## src/rtl/led_pkg.sv

```systemverilog
// Shared types and constants for the RGB LED scheduler: FSM states, source codes, colours.
package led_pkg;

    typedef enum logic [1:0] {
        IDLE = 2'd0,
        ITEM = 2'd1,
        HIT  = 2'd2,
        OVER = 2'd3
    } state_t;

    localparam logic [1:0] SRC_IDLE = 2'd0;
    localparam logic [1:0] SRC_ITEM = 2'd1;
    localparam logic [1:0] SRC_HIT  = 2'd2;
    localparam logic [1:0] SRC_OVER = 2'd3;

    // Colours packed as {R[3:0], G[3:0], B[3:0]}
    localparam logic [11:0] COL_GREEN = 12'h0F0;
    localparam logic [11:0] COL_RED   = 12'hF00;
    localparam logic [11:0] COL_BLUE  = 12'h00F;
    localparam logic [11:0] COL_OFF   = 12'h000;

    function automatic logic [1:0] src_of(input state_t s);
        case (s)
            ITEM:    src_of = SRC_ITEM;
            HIT:     src_of = SRC_HIT;
            OVER:    src_of = SRC_OVER;
            default: src_of = SRC_IDLE;
        endcase
    endfunction

endpackage

```

## src/rtl/led_episode_timer.sv

```systemverilog
// Episode counter: clears on restart, otherwise counts while enabled and wraps to 0 at term.
// at_term flags count == term; wrap pulses on the enabled cycle that returns the count to 0.
module led_episode_timer #(
    parameter int CNT_W = 32
) (
    input  logic             clk,
    input  logic             rst,
    input  logic             restart,
    input  logic             enable,
    input  logic [CNT_W-1:0] term,
    output logic             at_term,
    output logic             wrap
);

    logic [CNT_W-1:0] count;

    assign at_term = (count == term);
    assign wrap    = enable && !restart && at_term;

    always_ff @(posedge clk or posedge rst) begin
        if (rst) begin
            count <= '0;
        end else if (restart) begin
            count <= '0;
        end else if (enable) begin
            count <= at_term ? '0 : count + 1'b1;
        end
    end

endmodule

```

## src/rtl/color_led_scheduler.sv

```systemverilog
// Fixed-priority owner of the RGB LED: game_over > hit > item, with one deferred item flash.
// All outputs are registered from the next-state decode, so a sampled event shows the following cycle.
module color_led_scheduler
    import led_pkg::*;
#(
    parameter int FLASH_CYCLES = 1000000,
    parameter int BLINK_HALF   = 25000000,
    parameter int CNT_W        = 32
) (
    input  logic       clk,
    input  logic       rst,
    input  logic       hit,
    input  logic       item,
    input  logic       game_over,
    output logic [3:0] RED,
    output logic [3:0] GREEN,
    output logic [3:0] BLUE,
    output logic       busy,
    output logic [1:0] src
);

    localparam logic [CNT_W-1:0] FLASH_TERM = CNT_W'(FLASH_CYCLES - 1);
    localparam logic [CNT_W-1:0] BLINK_TERM = CNT_W'(BLINK_HALF - 1);

    state_t      state, nxt;
    logic        item_pend, pend_nxt;
    logic        blink_phase, phase_nxt;
    logic        restart, enable;
    logic        at_term, wrap;
    logic [CNT_W-1:0] term;
    logic [11:0] col_nxt;

    // The one counter serves both the flash length and the blink half-period.
    assign term = (state == OVER) ? BLINK_TERM : FLASH_TERM;

    led_episode_timer #(
        .CNT_W (CNT_W)
    ) u_timer (
        .clk     (clk),
        .rst     (rst),
        .restart (restart),
        .enable  (enable),
        .term    (term),
        .at_term (at_term),
        .wrap    (wrap)
    );

    always_ff @(posedge clk or posedge rst) begin
        if (rst) begin
            state       <= IDLE;
            item_pend   <= 1'b0;
            blink_phase <= 1'b0;
        end else begin
            state       <= nxt;
            item_pend   <= pend_nxt;
            blink_phase <= phase_nxt;
        end
    end

    always_comb begin
        nxt       = state;
        pend_nxt  = item_pend;
        phase_nxt = blink_phase;
        restart   = 1'b0;
        enable    = 1'b0;

        if (game_over && state != OVER) begin
            nxt       = OVER;
            restart   = 1'b1;
            pend_nxt  = 1'b0;
            phase_nxt = 1'b0;
        end else begin
            case (state)
                IDLE: begin
                    if (hit) begin
                        nxt      = HIT;
                        restart  = 1'b1;
                        pend_nxt = item;
                    end else if (item) begin
                        nxt     = ITEM;
                        restart = 1'b1;
                    end
                end
                HIT: begin
                    if (item) pend_nxt = 1'b1;
                    if (hit) begin
                        restart = 1'b1;
                    end else if (at_term) begin
                        restart = 1'b1;
                        // An item arriving on the expiry cycle still earns its deferred flash.
                        if (item_pend || item) begin
                            nxt      = ITEM;
                            pend_nxt = 1'b0;
                        end else begin
                            nxt = IDLE;
                        end
                    end else begin
                        enable = 1'b1;
                    end
                end
                ITEM: begin
                    if (hit) begin
                        nxt      = HIT;
                        restart  = 1'b1;
                        pend_nxt = item;
                    end else if (item) begin
                        restart = 1'b1;
                    end else if (at_term) begin
                        nxt     = IDLE;
                        restart = 1'b1;
                    end else begin
                        enable = 1'b1;
                    end
                end
                OVER: begin
                    enable   = 1'b1;
                    pend_nxt = 1'b0;
                    if (wrap) phase_nxt = !blink_phase;
                end
                default: nxt = IDLE;
            endcase
        end
    end

    always_comb begin
        col_nxt = COL_GREEN;
        case (nxt)
            ITEM:    col_nxt = COL_BLUE;
            HIT:     col_nxt = COL_RED;
            OVER:    col_nxt = phase_nxt ? COL_OFF : COL_RED;
            default: col_nxt = COL_GREEN;
        endcase
    end

    always_ff @(posedge clk or posedge rst) begin
        if (rst) begin
            RED   <= COL_GREEN[11:8];
            GREEN <= COL_GREEN[7:4];
            BLUE  <= COL_GREEN[3:0];
            busy  <= 1'b0;
            src   <= SRC_IDLE;
        end else begin
            RED   <= col_nxt[11:8];
            GREEN <= col_nxt[7:4];
            BLUE  <= col_nxt[3:0];
            busy  <= (nxt != IDLE);
            src   <= src_of(nxt);
        end
    end

endmodule

```

## config.mk

```make
export PLATFORM = ihp-sg13g2
export DESIGN_NAME = color_led_scheduler
export DESIGN_NICKNAME = d
export VERILOG_FILES = /design/src/rtl/led_pkg.sv /design/src/rtl/led_episode_timer.sv /design/src/rtl/color_led_scheduler.sv
export SDC_FILE = /design/constraint.sdc
export NUM_CORES = 1
export LEC_CHECK = 0
export CAP_MARGIN = 40
export CORE_UTILIZATION = 54
export DETAILED_ROUTE_END_ITERATION = 10
export DONT_BUFFER_PORTS = 1
export PLACE_DENSITY = 0.78
export SLEW_MARGIN = 25
export SYNTH_ARGS = -nofsm -noshare
export SYNTH_HDL_FRONTEND = slang
export SYNTH_HIERARCHICAL = 1
export SYNTH_SLANG_ARGS = --single-unit
```

## constraint.sdc

```tcl
create_clock -name clk -period 6.1 [get_ports clk]
set_clock_uncertainty 0.05 [all_clocks]
set_input_delay 0.61 -clock clk [delete_from_list [all_inputs] [get_ports clk]]
set_output_delay 0.61 -clock clk [all_outputs]
set_load 0.05 [all_outputs]
```

==> results of run 1 <==
per-stage QoR:
step	power [mW]	util, %
2_1_floorplan	0.445	-
3_3_place_gp	0.457	58.2
3_5_place_dp	0.460	59.1
4_1_cts	0.571	60.7
5_1_grt	0.591	60.7
6_report	0.568	60.7
layer usage:
layer	wire length (um)	up-vias	track usage [%]	part of all wire (%)
Metal1	-	1036	-	-
Metal2	3970	883	17.5	55
Metal3	3140	32	10.6	43
Metal4	146	0	0.329	2.0
Metal5	0	-	0	0
flip-flops by register name (all words and copies together), names as in the netlist:
signal	count
BLUE	1
item_pend	1
busy	1
blink_phase	1
GREEN	1
u_timer/count	32
src	1
state	1
RED	1
report_power, final:
part	internal (mW)	switching [mW]
combinational	0.0263	0.0246
sequential	0.383	0.0227
clock	0.0540	0.0573
total	0.463	0.105
final cells by class:
cell class	instances	area [um2]
timing repair buffer	16	165
clock buffer	9	131
tie	23	167
inverter	19	105
multi-input combinational	209	2260
fill	428	3100
sequential	40	1960
kinds of logic (layout without fill, tap and decap cells):
group	count (synthesis)	in the layout	share of synthesized area, %
compound gates	44	44	9.77
flops	40	40	43.6
xor+xnor	52	52	16.8
other cells	2	23	0.323
buf+inv	36	44	5.69
simple gates	113	113	23.8
cells in the mapped netlist (2+ instances only):
| cell | count |
|---|---|
| sg13g2_nand2b_1 | 3 |
| sg13g2_buf_1 | 13 |
| sg13g2_nor4_1 | 3 |
| sg13g2_a21o_1 | 7 |
| sg13g2_nand3b_1 | 5 |
| sg13g2_xnor2_1 | 34 |
| sg13g2_a22oi_1 | 2 |
| sg13g2_o21ai_1 | 22 |
| sg13g2_nand4_1 | 21 |
| sg13g2_inv_1 | 18 |
| sg13g2_and2_1 | 4 |
| sg13g2_nand2_1 | 19 |
| sg13g2_and3_1 | 2 |
| sg13g2_nor3_1 | 4 |
| sg13g2_nor2_1 | 25 |
| sg13g2_dfrbpq_1 | 40 |
| sg13g2_buf_2 | 2 |
| sg13g2_nor2b_1 | 4 |
| sg13g2_or2_1 | 3 |
| sg13g2_a21oi_1 | 11 |
| sg13g2_nand3_1 | 10 |
| sg13g2_nor3_2 | 2 |
| sg13g2_or3_1 | 2 |
| sg13g2_xor2_1 | 18 |
worst max path at each step:
| stage | from | cells past startpoint | to | slack (ns) |
|---|---|---|---|---|
| 2_1_floorplan | state[0] | 14 | u_timer/count[23] | 3.71 |
| 3_3_place_gp | state[0] | 15 | u_timer/count[23] | 3.39 |
| 4_1_cts | state[0] | 15 | u_timer/count[23] | 3.29 |
| 6_report | state[0] | 15 | u_timer/count[23] | 3.26 |
| 5_1_grt | state[0] | 15 | u_timer/count[23] | 3.00 |
| 3_5_place_dp | state[0] | 15 | u_timer/count[23] | 3.29 |
==> flow_results.org, run 1 <==
** Synthesis
- The mapped netlist covers 4490 um2.
- The largest total area in the synthesized netlist belongs to sg13g2_dfrbpq_1.
- The share of the Yosys chip area taken by registers is 43.6%.
- The most used flip-flop cell after synthesis is sg13g2_dfrbpq_1.
- Proportion of netlist area held by the largest area contributor :: 43.6%
- Cells after Synth :: 287
- The synthesized design contains 40 register bits.
- For this run, the number of Yosys warnings is 4.
- A synthesized cell averages 15.7 um2.
- In this run, distinct cell masters in the synthesized netlist total 37.
- Cell types occupying the most area after synthesis :: sg13g2_dfrbpq_1 (44%), sg13g2_xnor2_1 (11%), sg13g2_xor2_1 (5.8%), sg13g2_nand4_1 (5.1%), sg13g2_o21ai_1 (4.4%)

** Detailed routing
- WL final :: 7.25 mm
- WL per Instance :: 22.9 um
- Residual antenna-violating net count after detailed routing :: 0
- Dividing the detail-routed via count by the number of cells gives 6.17.
- Before antenna repair, the detailed router went through 4 iterations.
- Post-route DRC violation count :: 0
- For this block, the via count after detailed routing is 1,951.
- First DRT Iteration DRCs :: 103

** Timing
- Setup repair after global routing missed its margin :: no
- Sum Neg Setup Slack :: 0 ns
- Time the worst path needs with I/O delays and setup :: 2.84 ns
- Worst hold slack :: 0.282 ns
- Smallest setup slack after layout :: 3.26 ns
- The max-fanout violation count was 0.
- The worst pin sits at a relative slew slack of 85.9%.
- Final setup violation count :: 0
- Slew at the pin with the worst max-slew slack :: 0.354 ns
- Dividing the final minimum period by the clock period gives 46.5%.
- The number of pins exceeding their max-slew limit in the final report is 0.
- Number of hold violations in the final report :: 0
- For this run, the top clock speed supported by timing is 0.352 GHz.

** Layout
- Layout overhead on the synthesized area :: 6.62%
- Non-filler cells in the finished layout :: 316
- Proportion of layout cells with a drive suffix above 1 :: 6.33%
- In the final design database the tool counted 323 nets.
- Leaving out fill and tap cells, the most frequent cell in the layout is sg13g2_dfrbpq_1.
- The top cell types in the final layout, fill and taps aside, are sg13g2_dfrbpq_1 (40), sg13g2_xnor2_1 (34), sg13g2_nor2_1 (25).
- Antenna diode instance count :: 0
- Non-Filler Cell Area, Final :: 4790 um2

** Critical path
- The critical path contains buffers and inverters numbering 3 combined.
- For the worst setup path, the data arrival time is 2.90 ns.
- The worst setup path is captured at a flop.
- The largest single stage delay on the critical path is 0.39 ns.
- Critical Path Fanout Max :: 8
- Worst path slowest cell :: sg13g2_dfrbpq_1
- The worst register-to-register path ends at u_timer/count[23].
- Setup slack on the worst reg-to-reg path comes out at 3.26 ns.
- Broken down by cell family, the worst path's largest delay share belongs to simple AND/OR/NAND/NOR gates.
- Data on the critical path is required at its endpoint by 6.16 ns.
- Crit Path Category :: flop to flop
- Cell Chain, Critical Path :: and2_2 > buf_1 > inv_2 > xnor2_1 > nand4_1 > nor4_1 > and2_1 > buf_1 > o21ai_1 > a22oi_1 > nor2_1 > nor3_2 > nand4_1 > xor2_1 > nor2_1
- R2r startpoint :: state[0]
- FF-to-FF path depth :: 15
- Kind of launch point of the worst setup path :: flop

** Min path
- Endpoint of the worst hold-timing path :: blink_phase
- Start point of the worst hold path :: blink_phase
- Counting instances, the worst hold path has a depth of 1.
- In this run the worst hold path is classified as flop to flop.

** Place
- Final Wtd Congestion :: 0.436
- Placement-stage worst setup slack :: 3.29 ns
- Counting tap cells, the placed design contains a total of 307 instances.
- Placement Cell Area :: 4660 um2
- After legalization and detailed placement, the total HPWL measured 5.61 mm.
- During placement, the flow inserted port buffers numbering 0.

** Run
- Maximum capacitance violations :: 0

** Clocking
- Clock buffer count from CTS :: 9
- Hold repair after CTS inserted 0 buffers.
- After clock tree synthesis, the setup repair step added 0 buffers.
- Clock-pin transition on the worst setup and hold timing paths :: 0.04 ns
- Maximum root-to-sink buffer count :: 2
- The tree is rooted in a sg13g2_buf_4.
- Total number of clock tree sinks :: 40
- Clock latency reported for the late side of the worst-skew pair :: 0.23 ns
- Number of gates resized after cts :: 0
- Max H-tree Level :: 3
- TritonCTS clock tree :: built

** GRT
- The number of global-route vias before repair is 2,004.
- Aggregate global routing overflow :: 0
- Global-route wire length before repair :: 12.1 mm
- Global routing used 6.89% of the available tracks across all layers.
- Number of antenna violations at the first check in global routing :: 0
- Entering global routing, the biggest net connects 9 pins.

** Power
- Across the VDD grid, the largest voltage drop is 1240 uV.
- Ratio of total power to cell area :: 119 nW/um2
- Leakage power total :: 212 nW

** Die
- Number of ports placed on the die boundary :: 20
- From left edge to right edge, the die measures 126 um.
- Die boundary height :: 126 um
- Row generation in the floorplan step produced 23 rows.
- The region available for standard cell placement spans 7890 um2.
- Full die area :: 15,900 um2
- For this configuration, the core starts out at a cell density of 57.0%.
- Tapcell count :: 0

** Run status
- Run status :: finished, final reports clean
(Power assumes the default switching activity.)
==> run 2, diff against run 1 <==
- PLACE_DENSITY: 0.78 -> 0.81
- clock period: 6.1 -> 2.3 ns (I/O delays scaled with it)
==> run 2 against run 1 <==
Wire length increased by 4.5%. Die area unchanged. Register-to-register slack got worse by 3.2 ns. Power increased to 2.7 times the previous value. Combinational power increased to 2.7 times the previous value. Critical path depth decreased by 1. Clock-buffer cell count increased by 6. Sequential power increased to 2.7 times the previous value. Largest power group unchanged.
==> flow_results.org, run 2 (synthesis gave the netlist of run 1 again) <==
** Die
- The effective utilization at floorplan is 57.0% (unchanged).
- The die height came to 126 um (unchanged).
- The die outline area came to 15,900 um2 (unchanged).
- Area of the core region :: 7890 um2 (unchanged)
- Number of ports placed on the die boundary :: 20 (unchanged)
- Die Span X :: 126 um (unchanged)
- Tapcell count :: 0 (unchanged)
- The number of core rows came to 23 (unchanged).

** Layout
- Most common cell after layout, fill and taps aside :: sg13g2_dfrbpq_1
- The flip-flop count of the largest register, all copies and words added was 32 (unchanged).
- The ratio of cells with drive above 1 in the final layout was 9.04% (+2.7 points).
- Top register by number of flip-flops :: u_timer/count
- Commonest cells after routing, fill and taps aside :: sg13g2_dfrbpq_1 (38), sg13g2_xnor2_1 (34), sg13g2_buf_1 (26)
- Layout overhead on the synthesized area :: 10.5%
- Total number of nets in the final design :: 333 (+3.1%)
- The finished layout cell area was 4960 um2 (+3.6%).
- Antenna diode instance count :: 0 (unchanged)

** GRT
- Via count of the first global-routing pass :: 1,937 (-3.3%)
- The initial antenna violation count is 0 (unchanged).
- The remaining global-route overflow was 0 (unchanged).
- Global-route wire length before repair :: 12.0 mm (-0.48%)
- The pin count of the biggest net entering global routing came to 9 (unchanged).
- The total routing usage reported by global routing is 6.84% (-0.045 points).

** Critical path
- The number of cell instances on the worst register-to-register path is 14 (-1).
- Critical path capture point type :: flop
- Critical Path Fanout Max :: 6 (-2)
- The data arrival time of the worst path came to 2.25 ns (-0.65 ns).
- Kind of launch point of the worst setup path :: flop
- The critical path is of the flop to flop type.
- R2r startpoint :: src[1]
- The data required time of the critical path is 2.36 ns (-3.80 ns).
- The critical path starts at src[1].

** Clocking
- The H-tree depth reported by CTS is 3 (unchanged).
- Clock buffer count from CTS :: 9 (unchanged)
- TritonCTS clock tree :: built
- Maximum root-to-sink buffer count :: 2 (unchanged)
- Clock-pin transition on the worst setup and hold timing paths :: 0.04 ns (about the same)
- Clock latency reported for the late side of the worst-skew pair :: 0.23 ns (about the same)
- The number of sinks driven by the clock tree is 40 (unchanged).
- Root Buffer :: sg13g2_buf_4

** Detailed routing
- The post-route DRC violation count came to 0 (unchanged).
- Vias after detailed routing :: 2,040 (+4.6%)
- The post-detailed-route count of antenna-violating nets was 0 (unchanged).
- The number of design-rule violations left by the first detailed-router iteration was 120 (+17%).
- The total detailed-routing wirelength came to 7.58 mm (+4.5%).
- The mean routed wirelength per cell was 22.8 um (-0.54%).
- The average vias per placed instance came to 6.14 (-0.48%).
- The first-pass iteration count of the detailed router is 4 (unchanged).

** Timing
- The setup violation total in the final timing report came to 0 (unchanged).
- Slew at the pin with the worst max-slew slack :: 0.354 ns (+0.000512 ns)
- Number of max-fanout violations in the final report :: 0 (unchanged)
- The worst hold-check slack is 0.108 ns (-0.175 ns).
- The final hold violation count is 0 (unchanged).
- The shortest clock period the worst path allows after layout is 2.19 ns (-0.645 ns).
- Setup repair after global routing missed its margin :: yes
- The max-slew headroom at the worst pin is 85.9% (about the same).
- Maximum operating frequency :: 0.456 GHz (+29%)
- Max-slew violation count :: 0 (unchanged)
- Final worst-path cycle share :: 95.4% (+49 points)

** Place
- The routability congestion estimate from global placement is 0.460 (+5.7%).
- The count of buffers inserted at the top-level ports came to 0 (unchanged).
- The detailed-placement wirelength estimate is 5.60 mm (-0.19%).
- The placed instance area was 4690 um2 (+0.70%).

** Power
- Peak supply drop :: 3030 uV (+150%)
- The cell leakage power is 207 nW (-2.2%).
- The power density normalized to cell area came to 311 nW/um2 (+160%).

** Min path
- Start point of the worst hold path :: item
- The path class of the tightest hold or removal check is primary input to flop.
- Hold depth :: 2 (+1)

** Run
- Maximum capacitance violations :: 0 (unchanged)

** Run status
- The run finished with clean final reports.
## run 2: cell types whose count changed in the layout (fill, tap and decap cells not counted), moves of 2 or more
cell / previous run / this run
sg13g2_dfrbpq_2: 0 / 2
sg13g2_buf_1: 13 / 26
sg13g2_nor4_2: 1 / 3
sg13g2_dfrbpq_1: 40 / 38
sg13g2_nor4_1: 3 / 1
sg13g2_buf_2: 0 / 2
## run 2: critical path, cell delays in order, from the launching register on
cell and delay (ns):
sg13g2_dfrbpq_2 0.22, sg13g2_and2_2 0.18, sg13g2_buf_1 0.11, sg13g2_xnor2_1 0.10, sg13g2_nand4_1 0.15, sg13g2_nor4_2 0.16
sg13g2_and2_1 0.15, sg13g2_nor3_1 0.07, sg13g2_or2_2 0.13, sg13g2_a22oi_1 0.11, sg13g2_nor2_1 0.13, sg13g2_nor3_2 0.19
sg13g2_nand4_1 0.15, sg13g2_xor2_1 0.13, sg13g2_nor2_1 0.05
## run 2: worst paths after layout
path                                      to  slack (ns)
max in group asynchronous   u_timer/count[8]        1.42
setup reg to reg           u_timer/count[23]        0.11
min in group asynchronous  u_timer/count[23]        0.21
hold / removal                     item_pend        0.11
hold reg to reg                  blink_phase        0.29
setup / recovery           u_timer/count[23]        0.11
## run 2: repair_timing
| action | CTS | global route |
|---|---|---|
| endpoints found under the setup margin | 0 | 28 |
| gates resized for setup | 0 | 7 |
| hold buffers | 0 | 0 |
| setup buffers | 0 | 6 |
## run 2: metrics by stage
stage | instances | TNS (ns) | power (mW) | utilization, % | setup WS, ns
floorplan | 308 | 0 | 1.18 | - | 0.0247
global placement | 308 | 0 | 1.21 | 58.6 | 0.164
detailed placement | 311 | 0 | 1.22 | 59.5 | 0.0429
CTS | 326 | 0 | 1.55 | 61.7 | 0.0156
global route | 332 | -0.445 | 1.61 | 62.9 | -0.0759
finish | 332 | 0 | 1.54 | 62.9 | 0.106
## run 2: final cells by class
cell class,instances,area (um2)
fill,406,2920
tie,23,167
sequential,40,1960
timing repair buffer,26,258
clock buffer,15,174
multi-input combinational,209,2300
inverter,19,105
## run 2: power breakdown
part,switching [mW],total [mW],internal [mW]
combinational,0.0655,0.136,0.0702
sequential,0.0597,1.08,1.02
clock,0.159,0.332,0.173
total,0.284,1.54,1.26
## run 2: routing by layer
layer / global-route usage [%] / vias up / wire, um
Metal5: 0 / - / 30
Metal4: 0 / 2 / 441
Metal3: 10.3 / 67 / 3180
Metal2: 18.1 / 909 / 3930
Metal1: - / 1062 / -
==> run 3, diff against run 2 <==
- PLACE_DENSITY: 0.81 -> 0.78
==> run 3 against run 2 <==
Cell area increased by 0.88%. Non-clock buffer count increased by 1. Hold slack got worse by 0.042 ns. Worst setup slack got worse by 0.023 ns. Cell count increased by 0.60%. Critical path type unchanged. Register-to-register slack got worse by 0.02 ns. Sequential power about the same. Wire length increased by 0.98%. Combinational power about the same. Fmax decreased by 1.0%. Critical path depth increased by 2.
==> flow_results.org, run 3 (synthesis gave the netlist of run 1 again) <==
** Clocking
- TritonCTS built the clock tree.
- The number of sinks driven by the clock tree is 40 (unchanged).
- The H-tree depth reported by CTS was 3 (unchanged).
- Clock tree synthesis selected as its root buffer the cell sg13g2_buf_4.
- Clock buffer count from CTS :: 9 (unchanged)
- The clock tree buffer depth came to 2 (unchanged).
- Clock latency reported for the late side of the worst-skew pair :: 0.23 ns (about the same)
- Clock-pin transition on the worst setup and hold timing paths :: 0.04 ns (about the same)

** Layout
- The flip-flop count of the largest register, all copies and words added is 32 (unchanged).
- Proportion of layout cells with a drive suffix above 1 :: 10.2% (+1.1 points)
- Commonest cells after routing, fill and taps aside :: sg13g2_dfrbpq_1 (38), sg13g2_xnor2_1 (34), sg13g2_buf_1 (26)
- Final Util :: 63.5% (+0.55 points)
- Total number of nets in the final design :: 334 (+0.30%)
- Antenna diode instance count :: 0 (unchanged)
- Top register by number of flip-flops :: u_timer/count
- Compared with the post-synthesis result, the final layout area differs by 11.4%.
- Fillers :: 404 (-0.49%)
- Most common cell after layout, fill and taps aside :: sg13g2_dfrbpq_1

** Critical path
- Reg2Reg Capture Point :: u_timer/count[26]
- Data arrival time of the critical path :: 2.28 ns (+0.03 ns)
- Kind of launch point of the worst setup path :: flop
- Internal reg-to-reg setup slack :: 0.08 ns (-0.02 ns)
- The number of cell instances on the worst register-to-register path came to 16 (+2).
- Crit Path Category :: flop to flop
- In this run the critical register-to-register path is launched from src[1].
- The data required time of the critical path is 2.36 ns (about the same).
- The maximum fanout count along the critical path was 6 (unchanged).
- Critical path capture point type :: flop

** GRT
- Aggregate global routing overflow :: 0 (unchanged)
- Number of antenna violations at the first check in global routing :: 0 (unchanged)
- Global-route wire length before repair :: 12.4 mm (+3.1%)
- Largest net degree at the start of global routing :: 9 (unchanged)
- Via count of the first global-routing pass :: 2,049 (+5.8%)
- Overall global routing resource usage :: 6.99% (+0.15 points)

** Timing
- The shortest clock period the worst path allows after layout is 2.22 ns (+0.0227 ns).
- Maximum operating frequency :: 0.451 GHz (-1.0%)
- The max-slew headroom at the worst pin is 86.9% (+1.0 points).
- The aggregate negative setup slack came to 0 ns (unchanged).
- The final period utilization is 96.4% (+0.99 points).
- The transition time at the pin with the least slew margin was 0.329 ns (-0.0254 ns).
- Final setup violation count :: 0 (unchanged)
- The number of pins exceeding their max-slew limit in the final report is 0 (unchanged).
- Number of max-fanout violations in the final report :: 0 (unchanged)
- Number of hold violations in the final report :: 0 (unchanged)
- Smallest setup slack after layout :: 0.0836 ns (-0.0227 ns)

** Detailed routing
- The total detailed-routing wirelength is 7.65 mm (+0.98%).
- Wire length on Metal3 :: 3.21 mm (+1.0%)
- The total length of routed Metal4 wires was 339 um (-23%).
- Vias per cell :: 6.15 (about the same)
- First-pass detailed-route iteration total :: 4 (unchanged)
- First DRT Iteration DRCs :: 138 (+15%)
- Top layer used by detailed routing :: Metal4
- The total routed wire length on the Metal2 layer was 4.10 mm (+4.4%).
- The post-route DRC violation count is 0 (unchanged).
- WL per Instance :: 22.9 um (+0.37%)
- The post-detailed-route count of antenna-violating nets is 0 (unchanged).
- Vias after detailed routing :: 2,054 (+0.69%)

** Power
- Power after layout :: 1.56 mW (+0.89%)
- Leakage power total :: 204 nW (-1.4%)
- The power density normalized to cell area was 311 nW/um2 (about the same).
- The maximum vdd drop was 3400 uV (+12%).

** Place
- The detailed-placement wirelength estimate is 5.71 mm (+2.0%).
- The count of buffers inserted at the top-level ports came to 0 (unchanged).
- Placement-stage worst setup slack :: 0.0315 ns (-0.0114 ns)
- Final Wtd Congestion :: 0.481 (+4.5%)

** Die
- Die Span X :: 126 um (unchanged)
- The die outline area is 15,900 um2 (unchanged).
- Die boundary height :: 126 um (unchanged)
- The effective utilization at floorplan was 57.0% (unchanged).
- Standard-cell rows :: 23 (unchanged)
- Area of the core region :: 7890 um2 (unchanged)
- Tapcell count :: 0 (unchanged)
- The number of ports placed on the die boundary is 20 (unchanged).

** Min path
- Start point of the worst hold path :: item
- Endpoint of the worst hold-timing path :: item_pend
- Worst min-delay path class :: primary input to flop
- Hold depth :: 2 (unchanged)

** Run status
- Run status :: finished, final reports clean

** Run
- Maximum capacitance violations :: 0 (unchanged)
-- run 3: cell count changes in the layout (fill, tap and decap cells not counted), sizes merged --
cell	delta
buf	+2
-- run 3: metal layers --
layer | GRT usage, % | up-vias
Metal1 | - | 1059
Metal2 | 18.2 | 938
Metal3 | 10.7 | 57
Metal4 | 0 | 0
Metal5 | 0 | -
-- run 3: worst max-delay path by stage --
stage / start / to / cells past startpoint
finish: src[1] / u_timer/count[26] / 16
global route: src[1] / u_timer/count[12] / 15
CTS: src[1] / u_timer/count[12] / 15
detailed placement: src[1] / u_timer/count[12] / 15
global placement: src[1] / u_timer/count[8] / 15
floorplan: state[0] / u_timer/count[23] / 14
-- run 3: cell type report --
| cell class | count | area [um2] | share of cell area [%] |
|---|---|---|---|
| multi-input combinational | 209 | 2300 | 46.0 |
| sequential | 40 | 1960 | 39.2 |
| timing repair buffer | 27 | 288 | 5.76 |
| clock buffer | 16 | 181 | 3.62 |
| tie | 23 | 167 | 3.33 |
| inverter | 19 | 105 | 2.10 |
-- run 3: worst max-delay path, cell delays in order, from the launching register on --
cell and delay, ns:
sg13g2_dfrbpq_2 0.22, sg13g2_and2_2 0.16, sg13g2_buf_1 0.12, sg13g2_xnor2_1 0.11
sg13g2_nand4_1 0.14, sg13g2_nor4_2 0.19, sg13g2_and2_2 0.16, sg13g2_nor3_1 0.05
sg13g2_or2_2 0.13, sg13g2_a22oi_1 0.14, sg13g2_buf_2 0.13, sg13g2_nand2b_1 0.10
sg13g2_a21oi_2 0.10, sg13g2_buf_2 0.14, sg13g2_buf_1 0.07, sg13g2_nand3b_1 0.05
sg13g2_o21ai_1 0.05
-- run 3: through the flow --
step	hold slack, ns	std cells	cell area [um2]
floorplan	0.250	308	4650
global placement	0.269	308	4620
detailed placement	0.282	311	4690
CTS	0.0590	327	4870
global route	0.0424	334	5010
finish	0.0653	334	5010
-- run 3: timing repair --
item / CTS / global route
hold buffers: 0 / 0
setup buffers: 0 / 7
gates resized for setup: 0 / 13
setup endpoints to repair: 0 / 25
-- run 3: where the power goes --
| part | switching, mW | internal (mW) |
|---|---|---|
| clock network | 0.170 | 0.178 |
| registers | 0.0587 | 1.02 |
| logic | 0.0652 | 0.0703 |
